[src/rtl/wb_tpm_bridge.sv]
// rtl/wb_tpm_bridge.sv - Wishbone client for TPM buffer RAM port B and exec/abort/complete control (optional TWPM_WB_BUF_PROTECT_EN)
module wb_tpm_bridge #(
  parameter int RAM_AW      = 9,
  parameter bit IRQ_DEFAULT = 1'b0
) (
  input  logic              clk_i,
  input  logic              nrst_i,
  input  logic [16:0]       wb_adr_i,
  input  logic              wb_cyc_i,
  input  logic              wb_stb_i,
  input  logic              wb_we_i,
  input  logic [3:0]        wb_sel_i,
  input  logic [31:0]       wb_dat_i,
  output logic [31:0]       wb_dat_o,
  output logic              wb_ack_o,
  output logic [RAM_AW-1:0] ram_addr_o,
  output logic [31:0]       ram_wd_o,
  output logic [3:0]        ram_wen_o,
  output logic              ram_wr_o,
  output logic              ram_rd_o,
  input  logic [31:0]       ram_rd_i,
  input  logic              exec_i,
  input  logic              abort_i,
  output logic              complete_o,
  output logic              irq_o
);

  typedef enum logic [1:0] {ST_IDLE, ST_RD_WAIT, ST_ACK} state_t;

  state_t      state_q, state_d;
  logic        ack_q, ack_d;
  logic [31:0] dat_q, dat_d;
  logic        exec_q, abort_q;
  logic        exec_pend_q, exec_pend_d;
  logic        abort_pend_q, abort_pend_d;
  logic        complete_q, complete_d;
  logic [1:0]  irq_en_q, irq_en_d;
  logic        irq_q, irq_d;
  logic        wr_denied;

  logic        req, sel_buf, sel_status, sel_ctrl, sel_irqen;
  logic        buf_rd, buf_wr_req, buf_wr_ok, ctrl_wr, irqen_wr;
  logic        exec_rise, abort_rise;
  logic [31:0] reg_rdata;
  logic        unused_adr;

  // Only a strobe seen in IDLE starts a transfer; reset gates it so RAM enables drop at once.
  assign req        = (state_q == ST_IDLE) & wb_cyc_i & wb_stb_i & nrst_i;
  assign sel_buf    = (wb_adr_i[16:11] == 6'd0);
  assign sel_status = (wb_adr_i[16:2] == 15'h0400);
  assign sel_ctrl   = (wb_adr_i[16:2] == 15'h0401);
  assign sel_irqen  = (wb_adr_i[16:2] == 15'h0402);
  assign unused_adr = ^wb_adr_i[1:0];

  assign buf_rd     = req & ~wb_we_i & sel_buf;
  assign buf_wr_req = req & wb_we_i & sel_buf;
  assign ctrl_wr    = req & wb_we_i & sel_ctrl;
  assign irqen_wr   = req & wb_we_i & sel_irqen;

`ifdef TWPM_WB_BUF_PROTECT_EN
  logic wr_denied_q;

  // Firmware may only touch the buffer while a command is pending; other writes are dropped.
  assign buf_wr_ok = buf_wr_req & exec_pend_q;
  assign wr_denied = wr_denied_q;

  // Sticky denied-write flag; a new denial wins over a clear in the same cycle.
  always_ff @(posedge clk_i or negedge nrst_i) begin
    if (!nrst_i) begin
      wr_denied_q <= 1'b0;
    end else if (buf_wr_req & ~exec_pend_q) begin
      wr_denied_q <= 1'b1;
    end else if (ctrl_wr & wb_dat_i[3]) begin
      wr_denied_q <= 1'b0;
    end
  end
`else
  assign buf_wr_ok = buf_wr_req;
  assign wr_denied = 1'b0;
`endif

  assign ram_rd_o   = buf_rd;
  assign ram_wr_o   = buf_wr_ok;
  assign ram_wen_o  = buf_wr_ok ? wb_sel_i : 4'd0;
  assign ram_wd_o   = buf_wr_ok ? wb_dat_i : 32'd0;
  assign ram_addr_o = (buf_rd | buf_wr_ok) ? wb_adr_i[RAM_AW+1:2] : '0;

  assign exec_rise  = exec_i & ~exec_q;
  assign abort_rise = abort_i & ~abort_q;

  // Register read mux; CTRL is write-only and unmapped space reads zero.
  always_comb begin
    reg_rdata = 32'd0;
    if (sel_status) begin
      reg_rdata = {28'd0, wr_denied, complete_q, abort_pend_q, exec_pend_q};
    end else if (sel_irqen) begin
      reg_rdata = {30'd0, irq_en_q};
    end
  end

  // Flag next-state: input edges beat CTRL clears, completion clears beat CTRL set.
  always_comb begin
    exec_pend_d  = exec_rise  | (exec_pend_q  & ~(ctrl_wr & wb_dat_i[1]));
    abort_pend_d = abort_rise | (abort_pend_q & ~(ctrl_wr & wb_dat_i[2]));
    if (~exec_i | abort_rise) begin
      complete_d = 1'b0;
    end else begin
      complete_d = complete_q | (ctrl_wr & wb_dat_i[0]);
    end
    irq_en_d = irqen_wr ? wb_dat_i[1:0] : irq_en_q;
    irq_d    = (exec_pend_q & irq_en_q[0]) | (abort_pend_q & irq_en_q[1]);
  end

  // Bus FSM next state plus registered ack/data.
  always_comb begin
    state_d = state_q;
    ack_d   = 1'b0;
    dat_d   = dat_q;
    case (state_q)
      ST_IDLE: begin
        if (req) begin
          if (!wb_we_i && sel_buf) begin
            state_d = ST_RD_WAIT;
          end else begin
            state_d = ST_ACK;
            ack_d   = 1'b1;
            dat_d   = wb_we_i ? 32'd0 : reg_rdata;
          end
        end
      end
      ST_RD_WAIT: begin
        state_d = ST_ACK;
        ack_d   = wb_cyc_i;
        dat_d   = wb_cyc_i ? ram_rd_i : 32'd0;
      end
      ST_ACK: begin
        state_d = ST_IDLE;
        dat_d   = 32'd0;
      end
      default: begin
        state_d = ST_IDLE;
        dat_d   = 32'd0;
      end
    endcase
  end

  // Bus FSM state register.
  always_ff @(posedge clk_i or negedge nrst_i) begin
    if (!nrst_i) begin
      state_q <= ST_IDLE;
      ack_q   <= 1'b0;
      dat_q   <= 32'd0;
    end else begin
      state_q <= state_d;
      ack_q   <= ack_d;
      dat_q   <= dat_d;
    end
  end

  // Control/status registers and input edge-detect history.
  always_ff @(posedge clk_i or negedge nrst_i) begin
    if (!nrst_i) begin
      exec_q       <= 1'b0;
      abort_q      <= 1'b0;
      exec_pend_q  <= 1'b0;
      abort_pend_q <= 1'b0;
      complete_q   <= 1'b0;
      irq_en_q     <= {2{IRQ_DEFAULT}};
      irq_q        <= 1'b0;
    end else begin
      exec_q       <= exec_i;
      abort_q      <= abort_i;
      exec_pend_q  <= exec_pend_d;
      abort_pend_q <= abort_pend_d;
      complete_q   <= complete_d;
      irq_en_q     <= irq_en_d;
      irq_q        <= irq_d;
    end
  end

  assign wb_ack_o   = ack_q;
  assign wb_dat_o   = dat_q;
  assign complete_o = complete_q;
  assign irq_o      = irq_q;

endmodule

[config.mk]
export PLATFORM = ihp-sg13g2
export DESIGN_NAME = wb_tpm_bridge
export DESIGN_NICKNAME = d
export VERILOG_FILES = /design/src/rtl/wb_tpm_bridge.sv
export SDC_FILE = /design/constraint.sdc
export NUM_CORES = 1
export LEC_CHECK = 0
export ABC_AREA = 1
export BUFFER_PORTS_ARGS = -buffer_cell sg13g2_buf_1
export CORE_AREA = 35 35 133 136
export CTS_BUF_LIST = sg13g2_buf_4 sg13g2_buf_8 sg13g2_buf_16
export DETAILED_ROUTE_END_ITERATION = 8
export DIE_AREA = 0 0 168 171
export PLACE_DENSITY = 0.88
export SYNTH_ARGS = -nofsm -noshare
export SYNTH_HDL_FRONTEND = slang
export SYNTH_SLANG_ARGS = --single-unit
export TNS_END_PERCENT = 100
[constraint.sdc]
create_clock -name clk_i -period 1.6 [get_ports clk_i]
set_input_delay 0.32 -clock clk_i [delete_from_list [all_inputs] [get_ports clk_i]]
set_output_delay 0.32 -clock clk_i [all_outputs]
set_load 0.01 [all_outputs]
==> results of run 1 <==
## layout make-up
type                       instances  area share
clock buffer                       9      0.0215
clock inverter                     5     0.00448
multi-input combinational        172       0.265
inverter                          46      0.0436
sequential                        43       0.346
timing repair buffer             216       0.319
## layout by cell type, fill, tap and decap left out, drive strengths merged
master	Yosys	layout
buf	10	225
inv	46	51
nand2	49	49
nor2b	44	44
dfrbpq	43	43
o21ai	34	34
nor2	19	19
nand3	6	6
a21oi	6	6
nor3	6	6
nand2b	2	2
nand4	2	2
mux2	2	2
nand3b	1	1
and2	1	1
## what timing repair did
item                       4_1_cts  5_1_grt
pin swaps                        1        8
gates resized for setup          1       53
setup buffers                    1        2
setup endpoints to repair        7       32
## state kept, by name, indices dropped and copies added (netlist names)
name / count
wb_dat_o: 32
irq_en_q: 2
state_q: 2
abort_pend_q: 1
abort_q: 1
complete_o: 1
exec_pend_q: 1
exec_q: 1
irq_o: 1
wb_ack_o: 1
## worst paths after layout
check,startpoint,to,cells after the start,slack (ns)
min in group asynchronous,nrst_i,wb_dat_o[0],2,0.46
hold / removal,abort_i,abort_q,1,0.19
setup / recovery,wb_adr_i[14],ram_wd_o[12],13,0.01
max in group asynchronous,nrst_i,irq_o,5,0.46
hold reg to reg,exec_q,exec_pend_q,1,0.27
setup reg to reg,state_q[0],wb_dat_o[21],6,0.43
## cells by family (layout without fill, tap and decap cells)
| kind of cell | Yosys count | in the layout | synth area share |
|---|---|---|---|
| simple gates | 130 | 130 | 0.293 |
| buf+inv | 56 | 276 | 0.0953 |
| flops | 43 | 43 | 0.515 |
| compound gates | 40 | 40 | 0.0887 |
| mux | 2 | 2 | 0.00887 |
## metrics by stage
step	power, W	instance area, sq um	worst slack [ns]
floorplan	0.00172	4090	0.236
global placement	0.00185	5640	0.00172
CTS	0.00231	5800	0.00547
detailed placement	0.00186	5640	-0.00898
global route	0.00239	6080	-0.0537
finish	0.00231	6080	0.0127
## report_power, final
part	total, W	internal [W]	switching [W]
Clock	0.000446	0.000216	0.000230
Sequential	0.00154	0.00151	0.0000209
Combinational	0.000327	0.000144	0.000183
Total	0.00231	0.00187	0.000433
## worst max-delay path, cell delays in order
cell and delay (ns):
buf_16 0.06, nor2_2 0.05, nand3_1 0.10, nor2_2 0.10
inv_2 0.05, nor2_2 0.08, inv_4 0.03, nor2_2 0.09
inv_4 0.07, buf_8 0.09, buf_16 0.08, nor2b_2 0.05
buf_2 0.10
## metal layers
metal	global-route usage	up-vias
Metal2	0.163	1076
Metal3	0.103	28
Metal1	-	1305
Metal5	0	-
Metal4	0	0
==> results.sh, run 1 <==
export IMPL_status="finished, final reports clean"
export IMPL_syn_nets=363
export IMPL_numClockSinks=43
export IMPL_synthesis_area_sq_um=4090
export IMPL_fin_cells=491
export IMPL_cts_clk_slew_worst_paths_ns=0.04
export IMPL_drv_fanout=0
export IMPL_vdd_drop_max_v=0.00375
export IMPL_syn_to_final_growth_pct=48.5
export IMPL_setup_tns_final_ns=0
export IMPL_timing_final_crit_share=0.992
export IMPL_nFillCells=470
export IMPL_whs_ns=0.193
export IMPL_min_path_type="in -> reg"
export IMPL_synth_top_cell_area_share=0.515
export IMPL_totalWireLength_um=14700
export IMPL_drt_iter0_drc=119
export IMPL_skew_ns=0.00516
export IMPL_dr_wl_metal3_um=6300
export IMPL_cts_tree="done"
export IMPL_post_drt_wl_per_cell_um=29.9
export IMPL_antenna_cells=0
export IMPL_ant_nets=0
export IMPL_cts_hold_buf=0
export IMPL_slew_violations=0
export IMPL_yosys_warnings=1
export IMPL_dr_pass1_iters=4
export IMPL_cp_required_ns=1.28
export IMPL_ys_ff_latch=43
export IMPL_dr_wl_metal4_um=108
export IMPL_synth_most_common_cell="nand2_1"
export IMPL_grt_remaining_overflow=0
export IMPL_die_x_um=168
export IMPL_vias_per_cell=4.91
export IMPL_hpwl_um=13000
export IMPL_max_freq_ghz=0.630
export IMPL_dp_cells=474
export IMPL_top_layer_used="Metal4"
export IMPL_synth_top_cells_by_area="dfrbpq_1, nor2b_2, nand2_1, o21ai_1, inv_1"
export IMPL_final_layout_size_suffix_gt1_frac=0.202
export IMPL_grt_pass1_vias=2438
export IMPL_cts_buffer_depth=2
export IMPL_power_density_nw_per_um2=380
export IMPL_synth_cell_types=22
export IMPL_start_util=0.442
export IMPL_wl_metal2_um=8270
export IMPL_postSynthAreaPerCell_sq_um=15.1
export IMPL_vias=2409
export IMPL_worstSkewPairLatency_ns=0.22
export IMPL_num_rows=25
export IMPL_slew_headroom=0.909
export IMPL_grt_setup_unrepaired="yes"
export IMPL_worstPathMaxFanout=5
export IMPL_place_congestion=0.606
export IMPL_ys_seq_area_frac=0.515
export IMPL_arrival_ns=1.27
export IMPL_cts_max_level=3
export IMPL_tap_cells=0
export IMPL_grt_first_pass_wirelength_um=19700
export IMPL_grt_use_total=0.0648
export IMPL_multiInputGateArea_sq_um=1610
export IMPL_synth_commonest_cells="nand2_1, dfrbpq_1, inv_1, o21ai_1, nor2b_2"
export IMPL_drc_errors=0
export IMPL_ff_latch_area_sq_um=2110
export IMPL_io_buffers=171
export IMPL_fp_dieArea_sq_um=28700
export IMPL_yosys_area_top_type="dfrbpq_1"
export IMPL_grt_start_max_net_pins=9
export IMPL_drv_cap=0
export IMPL_min_period_ns=1.59
export IMPL_syn_inst=271
export IMPL_antenna_found_initial=0
export IMPL_io_pins=174
export IMPL_endpoint_kind="output pin"
export IMPL_crit_path_start_kind="primary input"
export IMPL_hold_viol=0
export IMPL_fin_util=0.657
export IMPL_cts_buffers=9
export IMPL_core_sq_um=9250
export IMPL_clockRootBuffer="buf_4"
export IMPL_worst_pin_slew_ns=0.227
export IMPL_crit_type="in -> out"
export IMPL_synthFlopType="dfrbpq_1"
export IMPL_die_h_um=171
export IMPL_p_leak_nw=238
export IMPL_nets=580
export IMPL_finalSetupViolCount=0
Power figures use the tool's default switching activity.
==> inputs of run 2 (changes only) <==
--- a/config.mk
+++ b/config.mk
@@ -7,11 +7,11 @@
 export LEC_CHECK = 0
 export ABC_AREA = 1
 export BUFFER_PORTS_ARGS = -buffer_cell sg13g2_buf_1
-export CORE_AREA = 35 35 133 136
+export CORE_AREA = 35 35 130 133
 export CTS_BUF_LIST = sg13g2_buf_4 sg13g2_buf_8 sg13g2_buf_16
 export DETAILED_ROUTE_END_ITERATION = 8
-export DIE_AREA = 0 0 168 171
-export PLACE_DENSITY = 0.88
+export DIE_AREA = 0 0 165 168
+export PLACE_DENSITY = 0.93
 export SYNTH_ARGS = -nofsm -noshare
 export SYNTH_HDL_FRONTEND = slang
 export SYNTH_SLANG_ARGS = --single-unit
==> constraint.sdc (replaced) <==
create_clock -name clk_i -period 1.9 [get_ports clk_i]
set_input_delay 0.38 -clock clk_i [delete_from_list [all_inputs] [get_ports clk_i]]
set_output_delay 0.38 -clock clk_i [all_outputs]
set_load 0.01 [all_outputs]
==> results.sh, run 2 (synthesis results as in run 1) <==
export IMPL_arrival_ns=1.38
export IMPL_worstSkewPairLatency_ns=0.22
export IMPL_cts_tree="done"
export IMPL_whs_ns=0.253
export IMPL_crit_path_start_kind="primary input"
export IMPL_use_metal3=0.101
export IMPL_cp_required_ns=1.52
export IMPL_final_common_cell="buf_1"
export IMPL_worst_pin_slew_ns=0.248
export IMPL_post_drt_wl_per_cell_um=29.8
export IMPL_grt_use_metal2=0.171
export IMPL_endpoint_kind="output pin"
export IMPL_drc_errors=0
export IMPL_drv_fanout=0
export IMPL_worstPathMaxFanout=7
export IMPL_clockRootBuffer="buf_4"
export IMPL_slew_headroom=0.901
export IMPL_status="finished, final reports clean"
export IMPL_nFillCells=500
export IMPL_cts_max_level=3
export IMPL_skew_ns=0.00288
export IMPL_dp_cells=455
export IMPL_syn_to_final_growth_pct=35.2
export IMPL_vias_per_cell=4.94
export IMPL_drt_iter0_drc=133
export IMPL_cts_buffers=9
export IMPL_use_metal4=0
export IMPL_ant_nets=0
export IMPL_die_x_um=165
export IMPL_start_util=0.458
export IMPL_cts_buffer_depth=2
export IMPL_die_h_um=168
export IMPL_cts_hold_buf=0
export IMPL_place_congestion=0.622
export IMPL_timing_final_crit_share=0.926
export IMPL_vdd_drop_max_v=0.00426
export IMPL_grt_use_total=0.0663
export IMPL_grt_first_pass_wirelength_um=19100
export IMPL_power_density_nw_per_um2=348
export IMPL_cts_setup_buffers=0
export IMPL_p_leak_nw=236
export IMPL_dr_pass1_iters=4
export IMPL_crit_type="in -> out"
export IMPL_cts_clk_slew_worst_paths_ns=0.04
export IMPL_antenna_found_initial=0
export IMPL_finalPower_w=0.00192
export IMPL_grt_pass1_vias=2357
export IMPL_fp_dieArea_sq_um=27700
export IMPL_min_path_type="in -> reg"
export IMPL_final_layout_size_suffix_gt1_frac=0.104
export IMPL_drv_cap=0
export IMPL_totalWireLength_um=14000
export IMPL_grt_busiest_layer="Metal2"
export IMPL_hold_viol=0
export IMPL_multiInputGateArea_sq_um=1600
export IMPL_io_pins=174
export IMPL_nets=558
export IMPL_setup_tns_final_ns=0
export IMPL_hpwl_um=12500
export IMPL_fin_cells=469
export IMPL_pre_cts_ws_ns=0.112
export IMPL_numClockSinks=43
export IMPL_grt_setup_unrepaired="no"
export IMPL_tap_cells=0
export IMPL_largest_reg_flops=32
export IMPL_max_freq_ghz=0.568
export IMPL_num_rows=25
export IMPL_final_cell_mix="buf_1, nand2_1, inv_1"
export IMPL_cts_resized=0
export IMPL_min_period_ns=1.76
export IMPL_setup_slack_ns=0.140
export IMPL_grt_start_max_net_pins=9
export IMPL_core_sq_um=8940
export IMPL_antenna_cells=0
export IMPL_vias=2315
export IMPL_grt_remaining_overflow=0
export IMPL_io_buffers=171
export IMPL_finalSetupViolCount=0
export IMPL_ff_latch_area_sq_um=2110
export IMPL_slew_violations=0
[run 2: changes by cell type in the layout (fill, tap and decap cells not counted), sizes merged]
cell  delta
buf     -22
[run 2: worst paths after layout]
check | startpoint | to | slack [ns] | cells after the start
setup / recovery | wb_adr_i[15] | ram_wd_o[29] | 0.14 | 12
hold / removal | abort_i | abort_q | 0.25 | 1
setup reg to reg | state_q[0] | wb_dat_o[2] | 0.70 | 6
hold reg to reg | exec_q | exec_pend_q | 0.27 | 1
max in group asynchronous | nrst_i | irq_en_q[1] | 0.89 | 4
min in group asynchronous | nrst_i | abort_pend_q | 0.50 | 2
[run 2: cell type report]
cell class | count | share of cell area
timing repair buffer | 194 | 0.255
clock inverter | 5 | 0.00492
clock buffer | 9 | 0.0236
multi-input combinational | 172 | 0.288
sequential | 43 | 0.381
inverter | 46 | 0.0475
[run 2: power breakdown]
| part | switching [W] | internal (W) |
|---|---|---|
| sequential | 0.0000151 | 0.00128 |
| clock | 0.000192 | 0.000182 |
| combinational | 0.000152 | 0.000108 |
[run 2: per-stage QoR]
stage | area [sq um] | util
floorplan | 4090 | -
detailed placement | 5370 | 0.601
finish | 5540 | 0.619
global placement | 5370 | 0.601
CTS | 5530 | 0.619
global route | 5540 | 0.619
[run 2: critical path: stages]
cell	delay, ns
buf_1	0.06
nor2_1	0.07
nand3_1	0.09
nor2_1	0.12
inv_1	0.07
nor2_2	0.08
inv_4	0.04
nor2_2	0.08
inv_4	0.05
buf_1	0.15
nor2b_2	0.07
buf_1	0.11
[run 2: per-layer routing]
layer	vias up	wire length (um)
Metal1	1255	-
Metal2	1010	7610
Metal3	50	6110
Metal4	0	267
Metal5	-	0
==> inputs of run 3 (changes only) <==
==> config.mk (replaced) <==
export PLATFORM = ihp-sg13g2
export DESIGN_NAME = wb_tpm_bridge
export DESIGN_NICKNAME = d
export VERILOG_FILES = /design/src/rtl/wb_tpm_bridge.sv
export SDC_FILE = /design/constraint.sdc
export NUM_CORES = 1
export LEC_CHECK = 0
export BUFFER_PORTS_ARGS = -buffer_cell sg13g2_buf_1
export CAP_MARGIN = 20
export CORE_AREA = 35 35 133 136
export CTS_BUF_LIST = sg13g2_buf_4 sg13g2_buf_8 sg13g2_buf_16
export DETAILED_ROUTE_END_ITERATION = 8
export DIE_AREA = 0 0 168 171
export PLACE_DENSITY = 0.87
export SYNTH_ARGS = -nofsm -noshare
export SYNTH_HDL_FRONTEND = slang
export SYNTH_SLANG_ARGS = --single-unit
export TNS_END_PERCENT = 100
==> constraint.sdc (replaced) <==
create_clock -name clk_i -period 2 [get_ports clk_i]
set_input_delay 0.4 -clock clk_i [delete_from_list [all_inputs] [get_ports clk_i]]
set_output_delay 0.4 -clock clk_i [all_outputs]
set_load 0.01 [all_outputs]
==> results.sh, run 3 <==
export IMPL_status="finished, final reports clean"
export IMPL_fp_dieArea_sq_um=28700
export IMPL_cp_endpoint="ram_wd_o[23]"
export IMPL_ys_ff_latch=43
export IMPL_drv_fanout=0
export IMPL_worst_pin_slew_ns=0.264
export IMPL_die_h_um=171
export IMPL_place_congestion=0.653
export IMPL_worstSkewPairLatency_ns=0.22
export IMPL_cts_buffers=9
export IMPL_hpwl_um=12400
export IMPL_ys_seq_area_frac=0.525
export IMPL_min_period_ns=1.85
export IMPL_synth_top_cells_by_area="dfrbpq_1, and2_1, a21o_1, buf_8, mux2_1"
export IMPL_nets=512
export IMPL_final_common_cell="buf_1"
export IMPL_r2r_slack_ns=0.84
export IMPL_grt_use_total=0.0631
export IMPL_grt_first_pass_wirelength_um=18900
export IMPL_rr_startpoint="state_q[0]"
export IMPL_synthSimpleGateAreaFrac=0.272
export IMPL_finalPower_w=0.00160
export IMPL_cts_tree="done"
export IMPL_final_layout_size_suffix_gt1_frac=0.0426
export IMPL_synthFlopType="dfrbpq_1"
export IMPL_cts_setup_buffers=0
export IMPL_synth_comb_area_leader="simple AND/OR/NAND/NOR gates"
export IMPL_dpl_cell_area_sq_um=5280
export IMPL_yosys_area_share_xor_xnor=0
export IMPL_die_x_um=168
export IMPL_dr_pass1_iters=4
export IMPL_ant_nets=0
export IMPL_vias_per_cell=5.02
export IMPL_worstPathMaxFanout=8
export IMPL_synth_top_cell_area_share=0.525
export IMPL_vdd_drop_max_v=0.00490
export IMPL_power_density_nw_per_um2=295
export IMPL_cp_required_ns=1.60
export IMPL_tap_cells=0
export IMPL_syn_to_final_growth_pct=35.7
export IMPL_hold_viol=0
export IMPL_finalSetupViolCount=0
export IMPL_arrival_ns=1.45
export IMPL_drv_cap=0
export IMPL_grt_setup_unrepaired="yes"
export IMPL_r2r_end="wb_dat_o[4]"
export IMPL_timing_final_crit_share=0.924
export IMPL_cts_max_level=3
export IMPL_cts_resized=0
export IMPL_synthesis_area_sq_um=4010
export IMPL_yosys_area_top_type="dfrbpq_1"
export IMPL_crit_type="in -> out"
export IMPL_startpoint="wb_adr_i[16]"
export IMPL_drt_iter0_drc=107
export IMPL_antenna_found_initial=0
export IMPL_slew_headroom=0.895
export IMPL_syn_inst=222
export IMPL_cts_buffer_depth=2
export IMPL_synth_commonest_cells="and2_1, dfrbpq_1, a21o_1, inv_1"
export IMPL_synth_mux_area_frac=0.0326
export IMPL_synth_most_common_cell="and2_1"
export IMPL_clockRootBuffer="buf_4"
export IMPL_postSynthAreaPerCell_sq_um=18.1
export IMPL_post_drt_wl_per_cell_um=32.3
export IMPL_p_leak_nw=264
export IMPL_max_freq_ghz=0.541
export IMPL_grt_pass1_vias=2271
export IMPL_largest_reg_flops=32
export IMPL_start_util=0.433
export IMPL_syn_nets=314
export IMPL_post_route_cell_area_sq_um=5440
export IMPL_cts_hold_buf=0
export IMPL_core_sq_um=9250
export IMPL_pre_cts_ws_ns=0.132
export IMPL_yosys_warnings=1
export IMPL_slew_violations=0
export IMPL_vias=2124
export IMPL_skew_ns=0.00699
export IMPL_fin_cells=423
export IMPL_grt_remaining_overflow=0
export IMPL_r2r_cells=6
export IMPL_dp_cells=409
export IMPL_min_path_type="in -> reg"
export IMPL_crit_path_start_kind="primary input"
export IMPL_io_buffers=171
export IMPL_antenna_cells=0
export IMPL_final_cell_mix="buf_1, and2_1, dfrbpq_1"
export IMPL_cts_clk_slew_worst_paths_ns=0.04
export IMPL_numClockSinks=43
export IMPL_synth_cell_types=25
export IMPL_drc_errors=0
export IMPL_synth_compound_area_frac=0.116
export IMPL_io_pins=174
export IMPL_endpoint_kind="output pin"
export IMPL_totalWireLength_um=13600
export IMPL_grt_start_max_net_pins=9
export IMPL_setup_tns_final_ns=0
export IMPL_setup_slack_ns=0.152
export IMPL_num_rows=25
==> run 3: cell types whose count changed after synthesis, sizes merged, moves of 6 or more <==
| cell | previous run | this run |
|---|---|---|
| a21o | 0 | 31 |
| o21ai | 34 | 3 |
| nand2 | 49 | 3 |
| nand3 | 6 | 0 |
| nor2b | 44 | 4 |
| nor2 | 19 | 7 |
| inv | 46 | 8 |
| and2 | 1 | 76 |
==> run 3: layout make-up <==
type,count,area (sq um)
Multi-Input combinational cell,161,1690
Clock inverter,5,27.2
Timing Repair Buffer,197,1440
Sequential cell,43,2110
Clock buffer,9,131
Inverter,8,43.5
Fill cell,517,3810
==> run 3: worst min path at each step <==
stage | cells after the start | startpoint | end
2_1_floorplan | 1 | state_q[1] | state_q[1]
3_3_place_gp | 1 | state_q[1] | state_q[1]
3_5_place_dp | 1 | state_q[1] | state_q[1]
4_1_cts | 1 | abort_i | abort_q
5_1_grt | 1 | abort_i | abort_q
6_report | 1 | abort_i | abort_q
==> run 3: logic make-up (layout without fill, tap and decap cells) <==
kind of cell	count (synthesis)	count (layout)
simple gates	116	116
compound gates	38	38
buf+inv	18	219
flops	43	43
mux	7	7
==> run 3: power by group <==
group          switching, W  internal (W)
clock              0.000186      0.000173
sequential       0.00000129       0.00116
combinational     0.0000451     0.0000421
==> run 3: metrics by stage <==
| step | util | hold slack (ns) |
|---|---|---|
| finish | 0.588 | 0.264 |
| global route | 0.588 | 0.240 |
| CTS | 0.587 | 0.250 |
| detailed placement | 0.570 | 0.286 |
| global placement | 0.570 | 0.280 |
| floorplan | - | 0.264 |
==> run 3: layer usage <==
layer	wire length (um)	part of all wire	global-route usage	vias to the layer above
Metal5	0	0	0	-
Metal4	106	0.0078	0.000309	0
Metal3	7360	0.54	0.120	24
Metal2	6180	0.45	0.133	930
Metal1	-	-	-	1170
==> run 3: critical path, cell delays in order <==
cell     delay [ns]
buf_1          0.06
nor4_2         0.16
nand4_1        0.16
nor3_1         0.10
buf_1          0.15
buf_1          0.17
and2_1         0.12
buf_1          0.12
